===== config.mk =====
export PLATFORM = asap7
export DESIGN_NAME = rsa_engine_arbiter
export DESIGN_NICKNAME = d
export VERILOG_FILES = /design/src/rtl/rsa_engine_arbiter.sv
export SDC_FILE = /design/constraint.sdc
export NUM_CORES = 1
export LEC_CHECK = 0
export BUFFER_PORTS_ARGS = -buffer_cell BUFx3_ASAP7_75t_R
export CORE_MARGIN = 0.5
export CORE_UTILIZATION = 50
export CORNER = BC
export DETAILED_ROUTE_END_ITERATION = 8
export PLACE_DENSITY = 0.88
export SKIP_LAST_GASP = 1
export SLEW_MARGIN = 20
export SYNTH_ARGS = -nofsm -noshare
export SYNTH_HDL_FRONTEND = slang
export SYNTH_SLANG_ARGS = --single-unit

===== constraint.sdc =====
# times in ps, capacitances in fF
create_clock -name clk -period 384 [get_ports clk]
set_input_delay 57.6 -clock clk [delete_from_list [all_inputs] [get_ports clk]]
set_output_delay 57.6 -clock clk [all_outputs]
set_load 1 [all_outputs]

===== src/rtl/rsa_engine_arbiter.sv =====
// Round-robin arbiter sharing one modular-exponentiation engine among N_REQ requesters.
// One job at a time: grant, start the engine, wait for done or timeout, return the result.
module rsa_engine_arbiter #(
    parameter int N_REQ   = 4,
    parameter int DATA_W  = 8,
    parameter int RES_W   = 16,
    parameter int TIMEOUT = 1023
) (
    input  logic                      clk,
    input  logic                      rst_n,
    input  logic [N_REQ-1:0]          req_valid,
    input  logic [N_REQ*DATA_W-1:0]   req_data,
    output logic [N_REQ-1:0]          req_ready,
    output logic [N_REQ-1:0]          rsp_valid,
    output logic [RES_W-1:0]          rsp_data,
    output logic                      rsp_timeout,
    output logic [DATA_W-1:0]         eng_data,
    output logic                      eng_start,
    input  logic                      eng_done,
    input  logic [RES_W-1:0]          eng_result,
    output logic                      busy
);

    localparam int IDX_W = (N_REQ > 1) ? $clog2(N_REQ) : 1;
    localparam int CNT_W = $clog2(TIMEOUT);

    localparam logic [1:0] ST_IDLE  = 2'd0;
    localparam logic [1:0] ST_ISSUE = 2'd1;
    localparam logic [1:0] ST_WAIT  = 2'd2;
    localparam logic [1:0] ST_RESP  = 2'd3;

    logic [1:0]        state_q, state_d;
    logic [IDX_W-1:0]  grant_q, grant_d;
    logic [IDX_W-1:0]  last_grant_q, last_grant_d;
    logic [CNT_W-1:0]  cnt_q, cnt_d;
    logic [DATA_W-1:0] eng_data_q, eng_data_d;
    logic [RES_W-1:0]  rsp_data_q, rsp_data_d;
    logic              rsp_timeout_q, rsp_timeout_d;

    logic [DATA_W-1:0] req_data_arr [N_REQ];
    logic              arb_found;
    logic [IDX_W-1:0]  arb_idx;

    for (genvar gi = 0; gi < N_REQ; gi++) begin : g_req
        assign req_data_arr[gi] = req_data[gi*DATA_W +: DATA_W];
        assign req_ready[gi]    = (state_q == ST_ISSUE) && (grant_q == IDX_W'(gi));
        assign rsp_valid[gi]    = (state_q == ST_RESP)  && (grant_q == IDX_W'(gi));
    end

    // Search upward from the requester after the last one served, wrapping at N_REQ.
    always_comb begin
        int cand;
        cand      = 0;
        arb_found = 1'b0;
        arb_idx   = '0;
        for (int k = 0; k < N_REQ; k++) begin
            cand = int'(last_grant_q) + 1 + k;
            if (cand >= N_REQ) begin
                cand = cand - N_REQ;
            end
            if (!arb_found && req_valid[cand[IDX_W-1:0]]) begin
                arb_found = 1'b1;
                arb_idx   = cand[IDX_W-1:0];
            end
        end
    end

    always_comb begin
        state_d       = state_q;
        grant_d       = grant_q;
        last_grant_d  = last_grant_q;
        cnt_d         = cnt_q;
        eng_data_d    = eng_data_q;
        rsp_data_d    = rsp_data_q;
        rsp_timeout_d = rsp_timeout_q;
        case (state_q)
            ST_IDLE: begin
                if (arb_found) begin
                    grant_d    = arb_idx;
                    eng_data_d = req_data_arr[arb_idx];
                    state_d    = ST_ISSUE;
                end
            end
            ST_ISSUE: begin
                cnt_d   = '0;
                state_d = ST_WAIT;
            end
            ST_WAIT: begin
                // A done arriving on the last allowed cycle still beats the timeout.
                if (eng_done) begin
                    rsp_data_d    = eng_result;
                    rsp_timeout_d = 1'b0;
                    state_d       = ST_RESP;
                end else if (cnt_q == CNT_W'(TIMEOUT - 1)) begin
                    rsp_data_d    = '0;
                    rsp_timeout_d = 1'b1;
                    state_d       = ST_RESP;
                end else begin
                    cnt_d = cnt_q + 1'b1;
                end
            end
            ST_RESP: begin
                last_grant_d = grant_q;
                state_d      = ST_IDLE;
            end
            default: state_d = ST_IDLE;
        endcase
    end

    always_ff @(posedge clk) begin
        if (!rst_n) begin
            state_q       <= ST_IDLE;
            grant_q       <= '0;
            last_grant_q  <= IDX_W'(N_REQ - 1);
            cnt_q         <= '0;
            eng_data_q    <= '0;
            rsp_data_q    <= '0;
            rsp_timeout_q <= 1'b0;
        end else begin
            state_q       <= state_d;
            grant_q       <= grant_d;
            last_grant_q  <= last_grant_d;
            cnt_q         <= cnt_d;
            eng_data_q    <= eng_data_d;
            rsp_data_q    <= rsp_data_d;
            rsp_timeout_q <= rsp_timeout_d;
        end
    end

    assign eng_start   = (state_q == ST_ISSUE);
    assign eng_data    = eng_data_q;
    assign rsp_data    = rsp_data_q;
    assign rsp_timeout = rsp_timeout_q;
    assign busy        = (state_q != ST_IDLE);

endmodule


==> key figures, run 1 <==
Run status
  – Status: finished clean

Floorplanning
  – Initial core utilization: 51.51%
  – Die Ht: just over 10 um
  – Core footprint: around 81 um^2
  – Die area: ~100 um^2
  – Chip width: between 10 and 15 um
  – Row count: 33
  – I/O Pins: 90

Global routing
  – Global route overflow: 0
  – Total Routing Usage GR: 10.16%
  – Vias in the first global route: about 3200
  – Largest net degree at the start of global routing: ~40
  – First-pass GRT wire length: ~1.4 mm

Placed design
  – Dpl cells: ~480
  – Routability cong.: approximately 0.53
  – Final HPWL DP: approximately 620 um
  – I/O Buffers: around 90

STA
  – Worst Tran Pin Value: between 100 and 150 ps
  – Relative slew slack: around two thirds
  – Final Skew: 4.402 ps
  – Final min period: ~270 ps
  – Tcrit/Tclk final: slightly above 70%
  – Fin Setup TNS: 0 ps
  – Unrepaired setup endpoints after global routing: false
  – Hold Fails Final Rpt: 0
  – Final setup fails: 0
  – Hold slack: 39.77 ps
  – Max Slew Vio Count: 0
  – Peak Freq: about 3600 MHz

Drt
  – Post-route ant nets: 0
  – Via-per-instance ratio: roughly 7.2
  – Per-cell routed wire length: between 1.5 and 2 um
  – Pre-antenna DRT Iters: 4
  – Routed Wire Length: between 800 and 900 um
  – Vias: approximately 3500
  – DRC: 0
  – DRT iter0 DRCs: between 80 and 90

Synthesis
  – Share of the synthesized area in the top cell type: between 20 and 30%
  – Prevailing post-synth register cell: DFFHQNx1
  – Post-Syn Nets: 401
  – Sequential fraction of the synthesis area: between 20% and 30%
  – Flops & latches, synth: 41
  – Asr flop ratio synth: 0%
  – Yosys warnings: 1
  – Synthesized instance count: between 300 and 400
  – Syn Area/Cell: between 0.1 and 0.15 um^2
  – Post-synth top cells: INVx1, AND2x2, DFFHQNx1
  – Ranking of synthesized cells by area: DFFHQNx1, AND2x2, OA21x2
  – Synth unique cells: 31
  – Most common cell in the netlist: INVx1
  – Area leader, netlist: DFFHQNx1
  – Post-Syn Area: 41.64 um^2

Final layout
  – Share of cells above drive strength 1: between 50 and 60%
  – # fillers: about 420
  – Post-route insts no fill: between 400 and 500
  – Register area: 11.96 um^2
  – Area delta synth->final: 20.55%
  – Diodes inserted: 0
  – Multi-input gate area: 25.00 um^2
  – # nets final: about 470
  – Utilization after layout: ~62%

Job
  – Number of max-cap violations: 0

CTS
  – Post-CTS Hold Buffers: 0
  – Worst-skew pair later-pin latency: between 40 and 50 ps
  – Sink Count: 41
  – Clock buffer depth: 2
  – Post-CTS Setup Inserts: 0
  – CTS tree: done
  – Post-CTS sizing: 0
  – H-tree level count: 2
  – Clk slew on worst S/H paths: roughly 34 ps
  – Root buf cell: BUFx2
  – CTS buffer count: 5

Setup path
  – Startpoint types: flip-flop
  – Worst EP arrival: ~310 ps
  – Crit path max-delay family: compound AO/OA/AOI/OAI gates
  – Worst Setup End Kind: flip-flop
  – Most used cell, CP: AO221x1
  – Max FO, Critical Path: 18
  – Critical-path top delay cell: DFFHQNx1
  – Critical path buffers and inverters: 1
  – Slowest cell delay on critical path: ~80 ps
  – CP Cell Sequence: INVx1 -> AO21x1 -> AO221x1 -> AO32x1 -> AO221x1
  – Setup CP Type: flip-flop to flip-flop
  – Required time worst endpoint: around 420 ps

Pwr
  – Power per cell area: ~8600 mW/mm^2
  – Max VDD drop: 3.065 mV
  – Pleak: 32.80 nW

Min path
  – Min-Delay Path Class: primary input to flip-flop
## state kept, by name, summed over array words and instances, names as in the netlist
register and flops:
rsp_data 16, cnt_q 10, eng_data 8, grant_q 2, last_grant_q 2, state_q 2
rsp_timeout 1
## cells in the final DEF, fill, tap and decap left out
| master | netlist | routed |
|---|---|---|
| OR2x2 | 1 | 1 |
| INVx2 | 1 | 1 |
| NOR3x1 | 1 | 1 |
| AOI21x1 | 3 | 3 |
| AND3x1 | 13 | 13 |
| AND3x2 | 2 | 2 |
| AO22x1 | 1 | 1 |
| INVx3 | 0 | 1 |
| BUFx2 | 14 | 5 |
| INVx5 | 0 | 1 |
| AO31x2 | 9 | 9 |
| OR3x1 | 11 | 11 |
| AND4x1 | 4 | 4 |
| AO21x1 | 9 | 9 |
| INVx1 | 57 | 57 |
| OA21x2 | 35 | 35 |
| AO222x2 | 8 | 8 |
| OA211x2 | 13 | 13 |
| BUFx24 | 0 | 1 |
| AND5x1 | 4 | 4 |
| AO32x1 | 10 | 10 |
| NAND2x1 | 13 | 13 |
| BUFx3 | 5 | 89 |
| NAND3x1 | 1 | 1 |
| OR4x1 | 3 | 3 |
| NOR2x1 | 9 | 9 |
| DFFHQNx1 | 41 | 41 |
| AND2x4 | 1 | 1 |
| AND2x2 | 53 | 53 |
| AOI221x1 | 8 | 8 |
| AO221x1 | 12 | 12 |
## worst register-to-register path, stage by stage, from the launching register on
cell and delay, ps:
DFFHQNx1 82, INVx1 33, AO21x1 58, AO221x1 49, AO32x1 26, AO221x1 18
## stage by stage
| step | total power [mW] | cell area, um^2 | setup slack [ps] |
|---|---|---|---|
| floorplan | 0.2873 | 41.64 | 185.7 |
| global placement | 0.3201 | 49.22 | 111.0 |
| detailed placement | 0.3214 | 49.22 | 107.0 |
| CTS | 0.4328 | 50.20 | 112.7 |
| global route | 0.4438 | 50.20 | 101.5 |
| finish | 0.4338 | 50.20 | 109.8 |
## report_power, final
group          switching (mW)  internal (mW)  total [mW]
Clock                  0.0620         0.0564       0.118
Sequential             0.0122          0.178       0.191
Combinational          0.0581         0.0668       0.125
## routing by layer
metal | vias to the layer above | part of all wire (%) | wire length [um] | global-route usage, %
M1 | 1371 | - | - | -
M7 | - | 0 | 0 | 0
M3 | 256 | 47 | 395 | 19.42
M2 | 1812 | 38 | 320 | 24.00
M5 | 0 | 3.7 | 31 | 2.488
M4 | 57 | 10 | 86 | 3.654
M6 | 0 | 0 | 0 | 0
## logic make-up after synthesis
| logic type | count (synthesis) | share of synthesized area (%) |
|---|---|---|
| AO/OA/AOI/OAI | 108 | 34.59 |
| AND/OR/NAND/NOR | 116 | 25.46 |
| flip-flops | 41 | 28.71 |
| buffers and inverters | 81 | 11.24 |
## path summary, 6_finish.rpt
check                                                   from                  endpoint  slack, ps  cells past startpoint
worst max-delay path            last_grant_q[1]$_SDFFE_PN1P_  eng_data[0]$_SDFFE_PN0P_        110                      5
worst min-delay path                           eng_result[2]  rsp_data[2]$_SDFFE_PN0P_         40                      3
worst max register to register  last_grant_q[1]$_SDFFE_PN1P_  eng_data[0]$_SDFFE_PN0P_        110                      5
worst min register to register      eng_data[2]$_SDFFE_PN0P_  eng_data[2]$_SDFFE_PN0P_         50                      2
## final cells by class
cell class | count | share of cell area [%]
clock buffers | 6 | 1.597
clock inverters | 2 | 0.3485
inverters | 58 | 5.083
multi-input cells | 224 | 49.81
flip-flops and latches | 41 | 23.82
well taps | 66 | 3.834
repair buffers | 89 | 15.51
Note: power is estimated with default switching activity, not from simulation.
==> run 2: changes to the inputs <==
Clock period 384 ps to 270 ps, I/O delays scaled along.
==> run 2 against run 1 <==
Against the previous run: routed wire length did not move; flip-flop and latch count did not move; clock-buffer cell count did not move; final cell count rose by 1.2%; via count fell by 1.4%; register-to-register slack got worse by 53 ps; global-route usage rose by 0.18 points; critical endpoint is now req_ready[0].
==> key figures, run 2 (same netlist as run 1, synthesis figures left out) <==
Run status
  – Status: finished clean

STA
  – Relative slew slack: 68.42%
  – Worst Tran Pin Value: about 100 ps
  – Fin Setup TNS: 0 ps
  – Hold Fails Final Rpt: 0
  – Max Slew Vio Count: 0
  – Unrepaired setup endpoints after global routing: false
  – Final min period: approximately 240 ps
  – Final setup fails: 0
  – Tcrit/Tclk final: about nine tenths
  – Peak Freq: about 4200 MHz
  – Final Skew: 4.385 ps

Pwr
  – Pleak: approximately 33 nW
  – Total power: 582.6 uW
  – Comb power frac: 32.2%
  – Clock share of power: between 20 and 25%
  – P_sw: between 150 and 200 uW
  – Max VDD drop: 3.864 mV
  – Power per cell area: 11530 mW/mm^2
  – Seq pwr share: 45.5%
  – P_int: between 400 and 500 uW
  – Net Sw Frac: 30.62%

Setup path
  – Startpoint types: flip-flop
  – Worst EP arrival: around 200 ps
  – Setup CP Type: flip-flop to primary output
  – Worst Setup End Kind: primary output
  – Critical-path top delay cell: DFFHQNx1
  – Required time worst endpoint: 230 ps
  – Worst reg2reg path startpoint: last_grant_q[1]$_SDFFE_PN1P_
  – CP Cell Sequence: NAND2x1 -> INVx1 -> AND3x1 -> BUFx3
  – Reg2reg end: eng_data[0]$_SDFFE_PN0P_
  – Reg2Reg Depth: 6
  – Max FO, Critical Path: 9
  – R2r setup slk: approximately 57 ps
  – Slowest cell delay on critical path: between 60 and 70 ps
  – Origin of the worst setup path: state_q[1]$_SDFFE_PN0P_

Drt
  – Pre-antenna DRT Iters: 4
  – DR WL M4: 93 um
  – M3 WL post-DR: between 300 and 400 um
  – DRC: 0
  – Per-cell routed wire length: 1.693 um
  – DRT iter0 DRCs: 100
  – Via-per-instance ratio: approximately 7
  – M2 Routed Length: ~310 um
  – Post-route ant nets: 0
  – Routed Wire Length: 833 um
  – Vias: about 3400

Floorplanning
  – Die area: between 100 and 150 um^2
  – Core footprint: between 80 and 90 um^2
  – Row count: 33
  – I/O Pins: 90
  – Chip width: between 10 and 15 um
  – Die Ht: roughly 10 um
  – Initial core utilization: approximately 52%

CTS
  – Post-CTS Setup Inserts: 0
  – Sink Count: 41
  – CTS buffer count: 5
  – Clock buffer depth: 2
  – H-tree level count: 2
  – CTS tree: done
  – Post-CTS Hold Buffers: 0
  – Clk slew on worst S/H paths: 30 ps
  – Post-CTS sizing: 0
  – Worst-skew pair later-pin latency: approximately 41 ps
  – Root buf cell: BUFx2

Global routing
  – First-pass GRT wire length: around 1.4 mm
  – Largest net degree at the start of global routing: 41
  – Total Routing Usage GR: between 10% and 20%
  – Global route overflow: 0
  – Vias in the first global route: between 3000 and 4000

Final layout
  – Share of cells above drive strength 1: around 53%
  – # nets final: about 480
  – Diodes inserted: 0
  – Area delta synth->final: 21.29%
  – Commonest non-fill, non-tap cell in the layout: BUFx3
  – Multi-input gate area: 25.00 um^2
  – # fillers: 435
  – Register area: between 10 and 15 um^2
  – Commonest cells after routing, fill and taps aside: BUFx3, INVx1, AND2x2
  – Max reg flops: 16

Min path
  – Min-Delay Path Class: primary input to flip-flop
  – Hold Crit Depth: 3
  – HP Start: req_data[31]
  – WHS Endpoint: eng_data[7]$_SDFFE_PN0P_

Job
  – Number of max-cap violations: 0

Placed design
  – Routability cong.: 0.5251
  – Final HPWL DP: 631.4 um
  – I/O Buffers: 89
==> run 2: cell count changes in the layout (fill, tap and decap cells not counted), sizes merged <==
cell | previous run | this run
BUF | 95 | 102
INV | 60 | 59
==> run 2: area by class of cell <==
cell class | instances | share of cell area, %
sequential | 41 | 23.67
inverter | 58 | 5.052
timing repair buffer | 96 | 16.63
clock inverter | 1 | 0.1443
clock buffer | 6 | 1.184
multi-input combinational | 224 | 49.51
tap | 66 | 3.811
==> run 2: worst max-delay path: cells and delay by family (launching register included) <==
kind | cells | cell delay (ps)
buffers and inverters | 2 | 40
flip-flops | 1 | 62
AND/OR/NAND/NOR | 2 | 58
==> run 2: power groups by stage <==
stage	Sequential (mW)	Clock (mW)	Combinational, mW
floorplan	0.268	0	0.140
global placement	0.274	0	0.185
detailed placement	0.274	0	0.187
CTS	0.265	0.129	0.188
global route	0.266	0.135	0.196
finish	0.265	0.130	0.187
==> run 2: worst max-delay path by stage <==
stage,endpoint,cells past startpoint
2_1_floorplan,eng_data[7]$_SDFFE_PN0P_,7
3_3_place_gp,eng_data[1]$_SDFFE_PN0P_,7
3_5_place_dp,eng_data[0]$_SDFFE_PN0P_,7
4_1_cts,req_ready[2],4
5_1_grt,req_ready[2],4
6_report,req_ready[0],4
==> run 2: layer usage <==
| metal | vias to the layer above | part of all wire [%] | GRT usage (%) |
|---|---|---|---|
| M4 | 58 | 11 | 3.735 |
| M2 | 1763 | 37 | 23.25 |
| M1 | 1384 | - | - |
| M5 | 0 | 4.0 | 2.699 |
| M6 | 0 | 0 | 0 |
| M3 | 241 | 48 | 20.57 |
| M7 | - | 0 | 0 |
==> run 2: stage by stage <==
step / worst slack [ps] / hold WS, ps / area, um^2 / utilization (%) / std cells
2_1_floorplan: 77.93 / 49.07 / 41.64 / - / 346
6_report: 29.10 / 23.76 / 50.51 / 62.48 / 492
5_1_grt: 20.12 / 22.04 / 50.51 / 62.48 / 492
4_1_cts: 29.97 / 24.10 / 50.51 / 62.48 / 492
3_3_place_gp: 53.83 / 48.55 / 49.83 / 61.65 / 485
3_5_place_dp: 50.83 / 48.74 / 49.83 / 61.65 / 485
==> run 3: changes to the inputs <==
Settings changed: GPL_TIMING_DRIVEN from default to 0.
==> run 3 against run 2 <==
Against the previous run: sequential share of layout area down 0.93 points; worst setup slack worse by 1.8 ps; die area unchanged; sequential power down 2%; flip-flop and latch count unchanged; via count up 2.8%; highest routed layer unchanged.
==> key figures, run 3 (same netlist as run 1, synthesis figures left out) <==
Setup path
  – CP Cell Sequence: BUFx3 -> INVx1 -> NAND2x1 -> INVx1 -> AND3x1 -> BUFx3
  – Worst Setup End Kind: primary output
  – Worst reg2reg path startpoint: last_grant_q[1]$_SDFFE_PN1P_
  – Cell depth of the worst setup path: 6
  – Worst EP arrival: just over 200 ps
  – Required time worst endpoint: ~230 ps
  – Reg2reg end: eng_data[3]$_SDFFE_PN0P_
  – Critical path buffers and inverters: 4
  – Setup CP Type: flip-flop to primary output
  – Critical-path top delay cell: DFFHQNx1
  – R2r setup slk: 64 ps
  – Startpoint types: flip-flop
  – Crit path max-delay family: buffers and inverters
  – Reg2Reg Depth: 5
  – Worst Setup EP: req_ready[1]
  – Max FO, Critical Path: 9
  – Origin of the worst setup path: state_q[0]$_SDFFE_PN0P_
  – Slowest cell delay on critical path: 41 ps

Floorplanning
  – Die area: between 100 and 150 um^2
  – Chip width: between 10 and 15 um
  – I/O Pins: 90
  – Die Ht: 10.13 um
  – Row count: 33
  – Core footprint: 80.83 um^2
  – Initial core utilization: 51.51%

STA
  – Hold Fails Final Rpt: 0
  – Final Skew: approximately 4.2 ps
  – Peak Freq: 4120 MHz
  – Worst Tran Pin Value: 47.79 ps
  – Unrepaired setup endpoints after global routing: false
  – Fin Setup TNS: 0 ps
  – Max Slew Vio Count: 0
  – Final setup fails: 0
  – Relative slew slack: a little under nine tenths
  – Tcrit/Tclk final: between 80% and 90%
  – Final min period: ~240 ps

Final layout
  – Share of cells above drive strength 1: a little over half
  – Post-route insts no fill: 509
  – Area delta synth->final: 26.26%
  – Max reg flops: 16
  – Diodes inserted: 0
  – # nets final: approximately 500
  – Commonest non-fill, non-tap cell in the layout: BUFx3
  – Utilization after layout: between 60% and 70%
  – Commonest cells after routing, fill and taps aside: BUFx3, INVx1, AND2x2

Run status
  – Status: finished clean

CTS
  – CTS buffer count: 5
  – Clk slew on worst S/H paths: 36 ps
  – Post-CTS Setup Inserts: 0
  – Post-CTS sizing: 0
  – Post-CTS Hold Buffers: 0
  – H-tree level count: 2
  – Worst-skew pair later-pin latency: 43 ps
  – Clock buffer depth: 2
  – Sink Count: 41
  – CTS tree: done
  – Root buf cell: BUFx2

Global routing
  – Global route overflow: 0
  – Largest net degree at the start of global routing: 16
  – Vias in the first global route: 3394
  – Total Routing Usage GR: a little over a tenth
  – First-pass GRT wire length: between 1 and 1.5 mm

Drt
  – M3 WL post-DR: around 410 um
  – Vias: 3544
  – DRC: 0
  – Pre-antenna DRT Iters: 2
  – Per-cell routed wire length: approximately 1.7 um
  – DRT iter0 DRCs: ~60
  – DR WL M4: slightly below 90 um
  – Via-per-instance ratio: slightly below 7
  – Routed Wire Length: between 800 and 900 um
  – Post-route ant nets: 0
  – M2 Routed Length: 321 um

Pwr
  – P_int: 442.6 uW
  – Comb power frac: approximately a third
  – Seq pwr share: between 40 and 50%
  – Max VDD drop: approximately 3.5 mV
  – Power per cell area: between 10000 and 15000 mW/mm^2
  – Pleak: 34.73 nW
  – P_sw: about 190 uW
  – Clock share of power: between 20% and 30%
  – Net Sw Frac: a little under a third

Placed design
  – I/O Buffers: 89
  – Final HPWL DP: 673.9 um
  – Routability cong.: about 0.53
  – Dpl cells: between 500 and 600

Min path
  – Min-Delay Path Class: primary input to flip-flop

Job
  – Number of max-cap violations: 0
==> run 3: cell types whose count changed in the layout (fill, tap and decap cells not counted), sizes merged <==
cell and change:
BUF +16, CKINVDC +1
==> run 3: cell type report <==
type / count / area [um^2]
buffer: 23 / 2.129
timing repair buffer: 89 / 7.786
clock buffer: 6 / 0.8019
tap: 66 / 1.925
sequential: 41 / 11.96
multi-input combinational: 224 / 25.00
inverter: 58 / 2.552
fill: 420 / 28.26
clock inverter: 2 / 0.4228
==> run 3: per-stage QoR <==
| step | hold WS [ps] | area [um^2] | total power, mW | setup WS [ps] |
|---|---|---|---|---|
| after floorplan | 49.07 | 41.64 | 0.4086 | 77.93 |
| after global placement | 48.34 | 51.35 | 0.4702 | 60.53 |
| after detailed placement | 48.51 | 51.35 | 0.4726 | 58.62 |
| after CTS | 20.43 | 52.58 | 0.6374 | 25.60 |
| after global routing | 18.95 | 52.58 | 0.6530 | 16.32 |
| final | 19.82 | 52.58 | 0.6370 | 27.26 |
==> run 3: worst min path at each step <==
stage,from,end,slack [ps],depth (start not counted)
finish,eng_result[14],rsp_data[14]$_SDFFE_PN0P_,20,3
global route,eng_result[14],rsp_data[14]$_SDFFE_PN0P_,19,3
CTS,eng_result[14],rsp_data[14]$_SDFFE_PN0P_,20,3
detailed placement,eng_data[2]$_SDFFE_PN0P_,eng_data[2]$_SDFFE_PN0P_,49,2
global placement,eng_data[2]$_SDFFE_PN0P_,eng_data[2]$_SDFFE_PN0P_,48,2
floorplan,eng_data[0]$_SDFFE_PN0P_,eng_data[0]$_SDFFE_PN0P_,49,2
==> run 3: power by group through the flow <==
| stage | combinational [mW] | clock [mW] | sequential (mW) |
|---|---|---|---|
| 6_report | 0.203 | 0.174 | 0.260 |
| 5_1_grt | 0.213 | 0.179 | 0.261 |
| 4_1_cts | 0.204 | 0.173 | 0.260 |
| 2_1_floorplan | 0.140 | 0 | 0.268 |
| 3_5_place_dp | 0.203 | 0 | 0.269 |
| 3_3_place_gp | 0.201 | 0 | 0.269 |
==> run 3: worst reg2reg max path: cells and delay by family, from the launching register on <==
kind            cells  stage delay [ps]
compound gates      3               81
buf+inv             1               28
flops               1               52
simple gates        1               36
==> run 3: layer usage <==
metal	part of all wire, %	vias to the layer above	GRT usage (%)
M2	38	1836	23.66
M5	3.4	0	2.278
M3	48	232	21.06
M1	-	1417	-
M6	0	0	0
M4	11	59	4.344
M7	0	-	0
